<file path="src/rtl/alu_arbiter.sv">
// alu_arbiter: round-robin front end for one shared combinational ALU.
// Two requesters compete. The winner's op/a/b are latched and driven to the
// ALU for one EXEC cycle. The ALU result is registered and returned on the
// winner's response channel, which uses valid/ready handshaking.
// Optional feature: define ALU_ARB_OPCHECK_EN to flag opcodes > 6 as
// illegal. Such a request runs with alu_op=0 and returns data=0, err=1.
module alu_arbiter #(
    parameter int WIDTH = 32,
    parameter int OPW   = 5
) (
    input  logic             clk,
    input  logic             rst_n,
    input  logic [1:0]       req_valid,
    output logic [1:0]       req_ready,
    input  logic [OPW-1:0]   req_op_0,
    input  logic [OPW-1:0]   req_op_1,
    input  logic [WIDTH-1:0] req_a_0,
    input  logic [WIDTH-1:0] req_a_1,
    input  logic [WIDTH-1:0] req_b_0,
    input  logic [WIDTH-1:0] req_b_1,
    output logic [1:0]       resp_valid,
    input  logic [1:0]       resp_ready,
    output logic [WIDTH-1:0] resp_data,
    output logic             resp_err,
    output logic [WIDTH-1:0] alu_a,
    output logic [WIDTH-1:0] alu_b,
    output logic [OPW-1:0]   alu_op,
    input  logic [WIDTH-1:0] alu_out,
    output logic             busy
);

    typedef enum logic [1:0] {IDLE, EXEC, RESP} state_t;

    state_t           r_state;
    logic             r_owner;
    logic             r_last_grant;
    logic [OPW-1:0]   r_alu_op;
    logic [WIDTH-1:0] r_a;
    logic [WIDTH-1:0] r_b;
    logic [WIDTH-1:0] r_result;
    logic [1:0]       r_resp_valid;

    logic [1:0]       w_grant;
    logic             w_hs;
    logic             w_sel;
    logic [OPW-1:0]   w_sel_op;
    logic [WIDTH-1:0] w_sel_a;
    logic [WIDTH-1:0] w_sel_b;
    logic             w_illegal;
    logic             w_err;

`ifdef ALU_ARB_OPCHECK_EN
    logic r_err;
    assign w_illegal = (w_sel_op > OPW'(6));
    assign w_err     = r_err;
`else
    assign w_illegal = 1'b0;
    assign w_err     = 1'b0;
`endif

    // Round-robin grant, offered only in IDLE; on a tie the requester that
    // did not win last time goes first. Gated by rst_n so every output
    // reads 0 while reset is held.
    always_comb begin
        w_grant = 2'b00;
        if (r_state == IDLE && rst_n) begin
            case (req_valid)
                2'b01:   w_grant = 2'b01;
                2'b10:   w_grant = 2'b10;
                2'b11:   w_grant = r_last_grant ? 2'b01 : 2'b10;
                default: w_grant = 2'b00;
            endcase
        end
    end

    // A grant is only ever given to a valid requester, so any grant is a
    // completed handshake.
    assign w_hs     = |w_grant;
    assign w_sel    = w_grant[1];
    assign w_sel_op = w_sel ? req_op_1 : req_op_0;
    assign w_sel_a  = w_sel ? req_a_1  : req_a_0;
    assign w_sel_b  = w_sel ? req_b_1  : req_b_0;

    assign req_ready  = w_grant;
    assign resp_valid = r_resp_valid;
    assign resp_data  = r_result;
    assign resp_err   = w_err;
    assign alu_a      = r_a;
    assign alu_b      = r_b;
    assign alu_op     = r_alu_op;
    assign busy       = (r_state != IDLE);

    // Control FSM: latch the winner, run the ALU for one cycle, then hold
    // the response until its owner consumes it.
    always_ff @(posedge clk or negedge rst_n) begin
        if (!rst_n) begin
            r_state      <= IDLE;
            r_owner      <= 1'b0;
            r_last_grant <= 1'b1;
            r_alu_op     <= '0;
            r_a          <= '0;
            r_b          <= '0;
            r_result     <= '0;
            r_resp_valid <= 2'b00;
`ifdef ALU_ARB_OPCHECK_EN
            r_err        <= 1'b0;
`endif
        end else begin
            case (r_state)
                IDLE: begin
                    if (w_hs) begin
                        r_a          <= w_sel_a;
                        r_b          <= w_sel_b;
                        r_owner      <= w_sel;
                        r_last_grant <= w_sel;
                        // alu_op is nonzero only during EXEC; an illegal op
                        // runs as op 0.
                        r_alu_op     <= w_illegal ? '0 : w_sel_op;
`ifdef ALU_ARB_OPCHECK_EN
                        r_err        <= w_illegal;
`endif
                        r_state      <= EXEC;
                    end
                end
                EXEC: begin
                    r_result     <= w_err ? '0 : alu_out;
                    r_alu_op     <= '0;
                    r_resp_valid <= r_owner ? 2'b10 : 2'b01;
                    r_state      <= RESP;
                end
                RESP: begin
                    // Only the owner's ready bit is honoured. IDLE is
                    // re-entered next cycle, so a waiting request is
                    // accepted one cycle after the drain.
                    if (resp_ready[r_owner]) begin
                        r_resp_valid <= 2'b00;
                        r_state      <= IDLE;
                    end
                end
                default: r_state <= IDLE;
            endcase
        end
    end

endmodule

</file>
<file path="config.mk">
export PLATFORM = asap7
export DESIGN_NAME = alu_arbiter
export DESIGN_NICKNAME = d
export VERILOG_FILES = /design/src/rtl/alu_arbiter.sv
export SDC_FILE = /design/constraint.sdc
export NUM_CORES = 1
export LEC_CHECK = 0
export BUFFER_PORTS_ARGS = -buffer_cell BUFx2_ASAP7_75t_R
export CAP_MARGIN = 20
export CELL_PAD_IN_SITES_DETAIL_PLACEMENT = 0
export CELL_PAD_IN_SITES_GLOBAL_PLACEMENT = 1
export CORE_MARGIN = 2.5
export CORE_UTILIZATION = 30
export CORNER = TC
export CTS_CLUSTER_DIAMETER = 15
export CTS_CLUSTER_SIZE = 8
export DETAILED_ROUTE_END_ITERATION = 12
export HOLD_SLACK_MARGIN = 2.0
export PLACE_DENSITY_LB_ADDON = 0.15
export SETUP_SLACK_MARGIN = 30.0
export SLEW_MARGIN = 30
export SYNTH_ARGS = -nofsm -noshare
export SYNTH_HDL_FRONTEND = slang
export SYNTH_SLANG_ARGS = --single-unit
</file>
<file path="constraint.sdc">
# times in ps, capacitances in fF
create_clock -name clk -period 575 [get_ports clk]
set_input_delay 86.25 -clock clk [delete_from_list [all_inputs] [get_ports clk]]
set_output_delay 86.25 -clock clk [all_outputs]
set_load 2 [all_outputs]
</file>
Word-level counts from Yosys, hierarchy flattened. Index checks and enable logic that the tools add are counted.

Bitwise operators: 0. $add $sub $neg: 0. Eq/ne operators: 7. Magnitude comparators: 1. Shift-type cells: 0. Reductions and logical operators: 10. Div/mod/pow operators: 0. Mux-type cells: 15. Multipliers: 0.

Operators by type and width (count): $mux 32 (2); $pmux 2 s3 (2); $mux 2 (5); $mux 5 (2); $pmux 5 s2 (1); $reduce_and 2->1 (4); $eq 2x2->1 const B (3); $reduce_bool 2->1 (3); $eq 2x1->1 const B (2); $ne 2x2->1 const B (2); $pmux 2 s2 (1); $logic_not 2->1 (1); $lt 1x2->1 const B (1); $mux 1 (2); $reduce_or 2->1 (1); $logic_and 1x1->1 (1).

Bits of input ports: 176. Bits in latches: 0. RAM bits: 0. Output and inout port bits: 107. Memory bits (read-only): 0. Memories kept: 0. Word-level logic and storage cells: 41. Register bits after elaboration: 107.

Longest topological paths before layout. Gate-level depths: netlist (run 1).

Word-level depth: 6. Gate-level depth with buffers: 7. Mapped depth without buffers: 5.

Least setup slack after synthesis (run 1). OpenSTA, ideal clock, no wires.

Path type: input to output. Start point: in rst_n. End point: out req_ready[1]. Arrival time: 187.2 ps. Buffers on the path: 1. Path slack: 301.5 ps. Stages on the path: 4. Path through: NAND3x1 > AO211x2 > INVx3 > BUFx3.

Cells in the longest elaborated chain, start to end: 2.

Ends and longest elaborated chain: start: declaration (line 12) `input logic rst_n,`; $logic_and 1x1->1 (line 66) `if (r_state == IDLE && rst_n) begin`; $mux 2 (line 66); end: declaration (line 14) `output logic [1:0] req_ready,`.

No other way between the ends.

Worst setup path in the final report (run 1).
Start point: reg r_state[0]. End point: out req_ready[1].

Cells in the longest elaborated chain, start to end: 3.

Ends and longest elaborated chain: start: declaration (line 34) `state_t r_state;`; start signal: assignment (line 97) `r_state <= IDLE;`; start signal: assignment (line 122) `r_state <= EXEC;`; start signal: assignment (line 129) `r_state <= RESP;`; $logic_not 2->1 (line 66); $logic_and 1x1->1 (line 66); $mux 2 (line 66).

No other way between the ends.

==> results of run 1 <==
-- area by class of cell --
type	count	area [um^2]	share of cell area, %
Clock buffer	10	1.12	1.04
Timing Repair Buffer	293	22.6	20.8
Inverter	110	4.86	4.48
Sequential cell	107	40.6	37.4
Clock inverter	6	0.773	0.712
Tap cell	118	3.44	3.17
Tie cell	108	4.72	4.36
Multi-Input combinational cell	297	30.4	28.0
-- report_power, final --
part,total [mW],internal (mW),switching [mW]
sequential,0.412,0.378,0.0339
combinational,0.594,0.290,0.303
clock,0.121,0.0418,0.0797
total,1.13,0.710,0.417
-- worst max-delay path, delay by kind of cell (launching register included) --
| kind | cells | cell delay [ps] |
|---|---|---|
| flops | 1 | 88 |
| buf+inv | 2 | 85 |
| compound gates | 1 | 35 |
| simple gates | 1 | 33 |
-- cells in the final DEF (no fill, tap or decap), types with 2 or more instances in the layout --
cell type / synthesis / routed
AOI21x1_ASAP7_75t_R: 2 / 2
BUFx6f_ASAP7_75t_R: 1 / 2
BUFx3_ASAP7_75t_R: 9 / 7
NAND2x1_ASAP7_75t_R: 2 / 2
NOR2x1_ASAP7_75t_R: 2 / 2
INVx3_ASAP7_75t_R: 1 / 4
AND2x2_ASAP7_75t_R: 70 / 70
BUFx4_ASAP7_75t_R: 0 / 9
BUFx2_ASAP7_75t_R: 31 / 280
TIEHIx1_ASAP7_75t_R: 1 / 107
AO21x1_ASAP7_75t_R: 104 / 103
INVx6_ASAP7_75t_R: 0 / 2
OA21x2_ASAP7_75t_R: 10 / 10
OAI21x1_ASAP7_75t_R: 3 / 3
INVx1_ASAP7_75t_R: 108 / 108
AND3x1_ASAP7_75t_R: 34 / 34
OA22x2_ASAP7_75t_R: 64 / 64
DFFASRHQNx1_ASAP7_75t_R: 107 / 107
BUFx12f_ASAP7_75t_R: 0 / 2
-- kinds of logic (layout without fill, tap and decap cells) --
family	Yosys count	count (layout)	synth area share [%]
AO/OA/AOI/OAI	187	187	26.1
buffers and inverters	152	419	10.3
other	2	108	0.110
flip-flops	107	107	51.2
AND/OR/NAND/NOR	110	110	12.2
-- state kept, by name, summed over array words and instances (netlist names) --
name          cells
alu_b            32
r_state           2
resp_valid        2
alu_a            32
alu_op            5
resp_data        32
r_owner           1
r_last_grant      1
-- per-stage QoR --
stage	hold slack (ps)	utilization (%)	std cells
global placement	57.1	40.8	1029
floorplan	55.1	-	664
CTS	39.2	41.5	1045
finish	25.5	42.0	1049
detailed placement	57.3	40.8	1029
global route	20.4	42.0	1049
-- per-layer routing --
metal,up-vias,wire length (um)
M1,2444,-
M2,3431,947
M3,470,1010
M4,188,420
M5,2,341
M6,0,0
M7,-,0
-- final timing paths --
kind / start / to / slack, ps / cells past startpoint
max: r_state[0]$_DFFE_PN0P_ / req_ready[1] / 167 / 4
min: rst_n / resp_data[13]$_DFFE_PN0P_ / 25 / 2
max reg2reg: r_state[0]$_DFFE_PN0P_ / resp_data[5]$_DFFE_PN0P_ / 217 / 5
min reg2reg: r_last_grant$_DFFE_PN1P_ / r_last_grant$_DFFE_PN1P_ / 56 / 1
max in group asynchronous: rst_n / alu_b[15]$_DFFE_PN0P_ / 458 / 3
min in group clk: resp_ready[0] / r_state[1]$_DFFE_PN0P_ / 43 / 3
==> flow_summary.yaml, run 1 <==
die:
  fp.dieW_um: 21.2
  die_h_um: 21.2
  coreArea_um2: 258
  top_level_ports: 283
  floorplan.die_area_um2: 451
  placement_rows: 59
  initial_core_util_pct: 30.7
clocking:
  tritoncts_clock_tree: "done"
  ctsRootBufferMaster: "BUFx4_ASAP7_75t_R"
  worst_skew_late_latency_ps: 69
  cts-htree-levels: 3
  cts_setup_buffers: 0
  worst_setup_hold_path_clk_slew_ps: 35
  longest_clk_path_bufs: 2
  cts.repair.resized: 0
  clock_sinks: 107
  cts.hold.buffers_added: 0
  cts_bufs_inserted: 9
pwr:
  design_power_total_mw: 1.13
  cellPowerDensity_mw_per_mm2: 10400
  power.static_leakage_nw: 72.5
  peakVddDrop_mv: 4.31
sta:
  finalSetupViolCount: 0
  part_of_the_cycle_the_worst_path_needs_pct: 71.0
  final_critical_path_setup_slack_ps: 167
  slew_viols_final: 0
  hold_viol: 0
  totalNegativeSetupSlack_ps: 0
  final.min_clock_period_ps: 409
  rsz0062_at_grt: "false"
  clock_skew_ps: 6.79
  max-slew-margin-rel_pct: 35.2
  worst_slew_pin_slew_ps: 207
  fmax_mhz: 2450
cells_and_area:
  fillCellCount: 1458
  post-route-cell-area_um2: 108
  post_route_cells_drive_above_1_share_pct: 49.4
  n_antenna_cell: 0
  nNetsFinal: 1102
  areaGrowthSynthToFinish_pct: 37.0
routing:
  average_detailed_routed_wire_length_per_instance_um: 2.59
  viasPerCell: 6.23
  totalWireLength_um: 2720
  route.vias.total: 6535
  drtAntennaViolNets: 0
  dr.pass1.iters: 4
  detailedRoute.firstIterationViolations: 207
  detail_route.drc_violations: 0
grt:
  m4_usage_pct: 5.31
  grt-ovfl-total: 0
  global_route.usage.m2_pct: 14.0
  grt_start_max_net_pins: 109
  grtUsagem3_pct: 10.9
  grt_first_pass_wirelength_um: 3940
  grt.total_usage_pct: 7.06
  gr-max-usage-layer: "M2"
  grt_pass1_vias: 6274
synth:
  async_flop_share_pct: 100
  synth_top_cells_by_area: "DFFASRHQNx1_ASAP7_75t_R (51%), OA22x2_ASAP7_75t_R (12%), AO21x1_ASAP7_75t_R (11%), AND2x2_ASAP7_75t_R (7.7%), INVx1_ASAP7_75t_R (6.0%)"
  synthDistinctLibCells: 25
  synthesis.area_um2: 79.2
  synth.cells.most_frequent: "INVx1_ASAP7_75t_R (108), DFFASRHQNx1_ASAP7_75t_R (107), AO21x1_ASAP7_75t_R (104)"
  synth.ff_latch_count: 107
  avgSynthCellArea_um2: 0.142
  synth_sequential_area_ratio_pct: 51.2
  synth.largest_area_cell: "DFFASRHQNx1_ASAP7_75t_R"
  synth.yosys.warnings: 1
  synth.most_common_cell: "INVx1_ASAP7_75t_R"
  synth.top_cell.area_share_pct: 51.2
  cell_count_after_synthesis: 558
  synth_top_flop_cell: "DFFASRHQNx1_ASAP7_75t_R"
setup_path:
  critical_path_class: "reg2out"
  crit_path_max_incr_delay_ps: 88
  critPathSlowestCell: "DFFASRHQNx1_ASAP7_75t_R"
  arrival_ps: 322
  worst-path-max-fanout: 46
  setup.worst_path.end_class: "output port"
  start_kind: "flop"
  cp_cell_sequence: "NAND3x1 -> AO211x2 -> INVx3 -> BUFx2"
  critPathRequiredTime_ps: 489
job:
  drv_cap: 0
place:
  buffer_ports.inserted: 281
  placedInstanceArea_um2: 105
  dp_hpwl_um: 2030
  place.gp.congestion: 0.516
  placement.setup.worst_slack_ps: 199
min_path:
  hold_class: "in2async"
outcome:
  run_status: "finished, final reports clean"
(Power assumes the default switching activity.)
==> run 2, diff against run 1 <==
==> constraint.sdc (replaced) <==
# times in ps, capacitances in fF
create_clock -name clk -period 395 [get_ports clk]
set_input_delay 59.25 -clock clk [delete_from_list [all_inputs] [get_ports clk]]
set_output_delay 59.25 -clock clk [all_outputs]
set_load 2 [all_outputs]
==> run 2 against run 1 <==
Net effect:
- critical path depth unchanged
- wire length is 2.4% higher
- sequential share of layout area down 0.27 points
- clock power rose by 55%
- global-route usage is 0.17 points higher
- sequential power rose by 46%
- clock-buffer cell count unchanged
==> flow_summary.yaml, run 2 (synthesis gave the netlist of run 1 again) <==
routing:
  totalWireLength_um: 2790
  average_detailed_routed_wire_length_per_instance_um: 2.65
  route.vias.total: 6527
  detail_route.drc_violations: 0
  drtAntennaViolNets: 0
  detailedRoute.firstIterationViolations: 108
  viasPerCell: 6.21
  dr.pass1.iters: 4
sta:
  fmax_mhz: 2850
  worst_slew_pin_slew_ps: 235
  slew_viols_final: 0
  clock_skew_ps: 5.10
  rsz0062_at_grt: "false"
  finalSetupViolCount: 0
  hold_viol: 0
  final.min_clock_period_ps: 351
  final_critical_path_setup_slack_ps: 44.4
  max-slew-margin-rel_pct: 26.5
  part_of_the_cycle_the_worst_path_needs_pct: 88.8
  totalNegativeSetupSlack_ps: 0
die:
  coreArea_um2: 258
  floorplan.die_area_um2: 451
  initial_core_util_pct: 30.7
  placement_rows: 59
  top_level_ports: 283
  fp.dieW_um: 21.2
  die_h_um: 21.2
pwr:
  peakVddDrop_mv: 4.67
  cellPowerDensity_mw_per_mm2: 15100
  power.static_leakage_nw: 73.9
setup_path:
  start_kind: "flop"
  crit_path_max_incr_delay_ps: 74
  setup.worst_path.end_class: "output port"
  critical_path_class: "reg2out"
  critPathSlowestCell: "DFFASRHQNx1_ASAP7_75t_R"
  worst-path-max-fanout: 38
  reg2regPathDepth: 6
  cp_cell_sequence: "BUFx5 -> AND3x1 -> OA211x2 -> BUFx2"
  arrival_ps: 291
  critPathRequiredTime_ps: 336
min_path:
  hold_class: "in2reg"
  holdPathStages: 3
grt:
  grt-ovfl-total: 0
  grt.total_usage_pct: 7.23
  grt_start_max_net_pins: 108
  grt_first_pass_wirelength_um: 4020
  grt_pass1_vias: 6191
place:
  placed_cell_count: 1032
  place.gp.congestion: 0.517
  buffer_ports.inserted: 281
  dp_hpwl_um: 2110
  placement.setup.worst_slack_ps: 89.1
clocking:
  cts_bufs_inserted: 9
  clock_sinks: 107
  ctsRootBufferMaster: "BUFx4_ASAP7_75t_R"
  worst_skew_late_latency_ps: 69
  cts-htree-levels: 3
  tritoncts_clock_tree: "done"
  cts.hold.buffers_added: 0
  worst_setup_hold_path_clk_slew_ps: 37
  longest_clk_path_bufs: 2
cells_and_area:
  fin_cells: 1051
  final_cell_mix: "BUFx2_ASAP7_75t_R (280), INVx1_ASAP7_75t_R (108), DFFASRHQNx1_ASAP7_75t_R (107), TIEHIx1_ASAP7_75t_R (107), AO21x1_ASAP7_75t_R (103)"
  fillCellCount: 1441
  most_frequent_standard_cell_in_the_layout_excluding_fill_and_tap_cells: "BUFx2_ASAP7_75t_R"
  nNetsFinal: 1104
  post_route_cells_drive_above_1_share_pct: 49.5
  areaGrowthSynthToFinish_pct: 38.0
  n_antenna_cell: 0
job:
  drv_cap: 0
outcome:
  run_status: "finished, final reports clean"
-- run 2: final cells by class --
cell class | count | area, um^2 | area share (%)
Sequential cell | 107 | 40.6 | 37.1
Tie cell | 108 | 4.72 | 4.32
Multi-Input combinational cell | 297 | 30.4 | 27.8
Tap cell | 118 | 3.44 | 3.15
Inverter | 110 | 4.86 | 4.44
Timing Repair Buffer | 295 | 22.9 | 20.9
Clock inverter | 6 | 1.30 | 1.19
Clock buffer | 10 | 1.12 | 1.03
-- run 2: stage by stage --
step	util [%]	area, um^2	total power [mW]	hold WS, ps
2_1_floorplan	-	83.8	1.20	32.6
3_3_place_gp	41.0	106	1.49	56.7
3_5_place_dp	41.0	106	1.49	57.7
4_1_cts	41.9	108	1.67	10.2
5_1_grt	42.3	109	1.73	4.47
6_report	42.3	109	1.65	11.0
-- run 2: worst max-delay path: cells and delay by family, from the launching register on --
family	cells	cell delay, ps
flops	1	73
buf+inv	2	78
simple gates	1	25
compound gates	1	42
-- run 2: per-layer routing --
layer	wire length (um)	vias up	GRT usage (%)
M1	-	2448	-
M2	943	3475	13.6
M3	1070	425	11.5
M4	462	179	6.41
M5	311	0	5.05
M6	0	0	0
M7	0	-	0
-- run 2: path summary, 6_finish.rpt --
path	start	endpoint	slack (ps)
min	resp_ready[0]	resp_valid[1]$_DFFE_PN0P_	11
max reg2reg	r_state[0]$_DFFE_PN0P_	alu_a[9]$_DFFE_PN0P_	78
max in group asynchronous	rst_n	r_last_grant$_DFFE_PN1P_	265
max	r_state[1]$_DFFE_PN0P_	req_ready[0]	44
min in group asynchronous	rst_n	resp_data[16]$_DFFE_PN0P_	15
min reg2reg	r_last_grant$_DFFE_PN1P_	r_last_grant$_DFFE_PN1P_	56
-- run 2: where the power goes --
group / internal [mW] / leakage (nW) / total (mW) / switching, mW
combinational: 0.425 / 52.3 / 0.866 / 0.441
clock: 0.0630 / 2.21 / 0.187 / 0.124
sequential: 0.550 / 19.4 / 0.600 / 0.0491
-- run 2: repair_timing --
action                                  in CTS  in global routing
endpoints found under the setup margin       1                  1
resized for setup                            1                  2
cloned                                       0                  0
setup buffers                                0                  0
==> run 3, diff against run 2 <==
==> constraint.sdc (replaced) <==
# times in ps, capacitances in fF
create_clock -name clk -period 320 [get_ports clk]
set_input_delay 48 -clock clk [delete_from_list [all_inputs] [get_ports clk]]
set_output_delay 48 -clock clk [all_outputs]
set_load 2 [all_outputs]
==> run 3 against run 2 <==
Net effect:
- register-to-register slack got worse by 45 ps
- clock-buffer cell count decreased by 1
- sequential power increased by 23%
- wire length increased by 3.2%
- cell count increased by 4.7%
- final area increased by 5.3%
- setup slack got worse by 22 ps
- core utilization increased by 2.2 points
- critical endpoint is now req_ready[1]
- critical path type unchanged
==> flow_summary.yaml, run 3 (synthesis gave the netlist of run 1 again) <==
pwr:
  design_power_total_mw: 2.11
  peakVddDrop_mv: 5.49
  cellPowerDensity_mw_per_mm2: 18300
  power.static_leakage_nw: 83.7
routing:
  detailedRoute.firstIterationViolations: 131
  totalWireLength_um: 2880
  detail_route.drc_violations: 0
  viasPerCell: 6.17
  drtAntennaViolNets: 0
  m4WireLength_um: 458
  dr.pass1.iters: 4
  wl_m2_um: 972
  m3_wl_post_dr_um: 1130
  route.vias.total: 6784
  average_detailed_routed_wire_length_per_instance_um: 2.61
sta:
  totalNegativeSetupSlack_ps: 0
  worst_slew_pin_slew_ps: 199
  rsz0062_at_grt: "true"
  final.hold.worst_slack_ps: 5.66
  slew_viols_final: 0
  clock_skew_ps: 7.03
  hold_viol: 0
  final.min_clock_period_ps: 297
  fmax_mhz: 3360
  part_of_the_cycle_the_worst_path_needs_pct: 92.9
  finalSetupViolCount: 0
  max-slew-margin-rel_pct: 37.7
clocking:
  tritoncts_clock_tree: "done"
  clock_sinks: 107
  longest_clk_path_bufs: 2
  worst_skew_late_latency_ps: 71
  cts_bufs_inserted: 9
  cts-htree-levels: 3
  ctsRootBufferMaster: "BUFx4_ASAP7_75t_R"
  worst_setup_hold_path_clk_slew_ps: 36
grt:
  grt-ovfl-total: 0
  grt.total_usage_pct: 7.23
  grt_start_max_net_pins: 108
  grt_first_pass_wirelength_um: 4000
  grt_pass1_vias: 6330
setup_path:
  worst-r2r-setup-slack_ps: 33
  count_of_buffer_and_inverter_cells_on_the_critical_path: 3
  critical_path_class: "reg2out"
  setup.worst_path.end_class: "output port"
  critPathSlowestCell: "DFFASRHQNx1_ASAP7_75t_R"
  worst-path-max-fanout: 2
  worstReg2RegEnd: "alu_b[11]$_DFFE_PN0P_"
  arrival_ps: 249
  critPathRequiredTime_ps: 272
  critical_path.reg2reg.startpoint: "r_state[1]$_DFFE_PN0P_"
  crit_path_max_incr_delay_ps: 71
  reg2regPathDepth: 8
  start_kind: "flop"
  cp_top_family: "flip-flops"
  cp_cell_sequence: "BUFx3 -> NAND3x1 -> AO211x2 -> INVx6 -> BUFx6f"
die:
  initial_core_util_pct: 30.7
  die_h_um: 21.2
  coreArea_um2: 258
  fp.dieW_um: 21.2
  floorplan.die_area_um2: 451
  placement_rows: 59
  top_level_ports: 283
place:
  placedInstanceArea_um2: 107
  buffer_ports.inserted: 281
  dp_hpwl_um: 2090
  place.gp.congestion: 0.522
cells_and_area:
  nNetsFinal: 1153
  layout.core_utilization_pct: 44.6
  post_route_cells_drive_above_1_share_pct: 52.0
  post-route-cell-area_um2: 115
  most_frequent_standard_cell_in_the_layout_excluding_fill_and_tap_cells: "BUFx2_ASAP7_75t_R"
  areaGrowthSynthToFinish_pct: 45.3
  final_cell_mix: "BUFx2_ASAP7_75t_R (307), INVx1_ASAP7_75t_R (108), DFFASRHQNx1_ASAP7_75t_R (107), TIEHIx1_ASAP7_75t_R (107), AO21x1_ASAP7_75t_R (103)"
  n_antenna_cell: 0
min_path:
  hold_class: "in2reg"
  holdPathStages: 3
  worst_hold_startpoint: "alu_out[8]"
  min_to: "resp_data[8]$_DFFE_PN0P_"
outcome:
  run_status: "finished, final reports clean"
job:
  drv_cap: 0
-- run 3: worst max-delay path by stage --
stage	start	to	slack, ps	cells after the start
after floorplan	r_state[0]$_DFFE_PN0P_	alu_a[7]$_DFFE_PN0P_	78	7
after global placement	r_state[0]$_DFFE_PN0P_	alu_b[19]$_DFFE_PN0P_	42	5
after detailed placement	r_state[0]$_DFFE_PN0P_	alu_b[12]$_DFFE_PN0P_	40	5
after CTS	r_state[1]$_DFFE_PN0P_	req_ready[0]	12	4
after global routing	r_state[1]$_DFFE_PN0P_	req_ready[1]	10	5
final	r_state[1]$_DFFE_PN0P_	req_ready[1]	23	5
-- run 3: tightest hold or removal path, stage by stage --
cell                delay [ps]
BUFx2_ASAP7_75t_R           15
AND3x1_ASAP7_75t_R          15
AO21x1_ASAP7_75t_R          18
-- run 3: metrics by stage --
step,cells,setup slack [ps]
after floorplan,664,77.7
after global placement,1037,42.4
after detailed placement,1037,40.0
after CTS,1079,11.9
after global routing,1100,9.94
final,1100,22.7
-- run 3: cell type report --
| type | instances | area [um^2] |
|---|---|---|
| tie cells | 108 | 4.72 |
| repair buffers | 343 | 27.7 |
| multi-input cells | 297 | 31.5 |
| fillers | 1418 | 143 |
| well taps | 118 | 3.44 |
| clock inverters | 7 | 1.21 |
| flip-flops and latches | 107 | 40.6 |
| repair inverters | 1 | 0.0875 |
| clock buffers | 9 | 0.919 |
| inverters | 110 | 4.90 |
-- run 3: layer usage --
metal | up-vias | share of wire, % | GRT usage (%)
M1 | 2546 | - | -
M2 | 3541 | 34 | 13.6
M3 | 486 | 39 | 12.1
M4 | 209 | 16 | 5.64
M5 | 2 | 11 | 4.95
M6 | 0 | 0 | 0
M7 | - | 0 | 0
-- run 3: power breakdown --
| part | switching, mW | total, mW | internal [mW] |
|---|---|---|---|
| logic | 0.568 | 1.14 | 0.576 |
| clock network | 0.159 | 0.227 | 0.0679 |
| registers | 0.0591 | 0.738 | 0.679 |
| total | 0.785 | 2.11 | 1.32 |
-- run 3: timing repair --
action,in CTS,in global routing
hold buffers,18,11
gates cloned,2,3
endpoints found under the hold margin,18,11
endpoints found under the setup margin,2,66
setup buffers,6,6
resized for setup,10,25
pin swaps,3,7
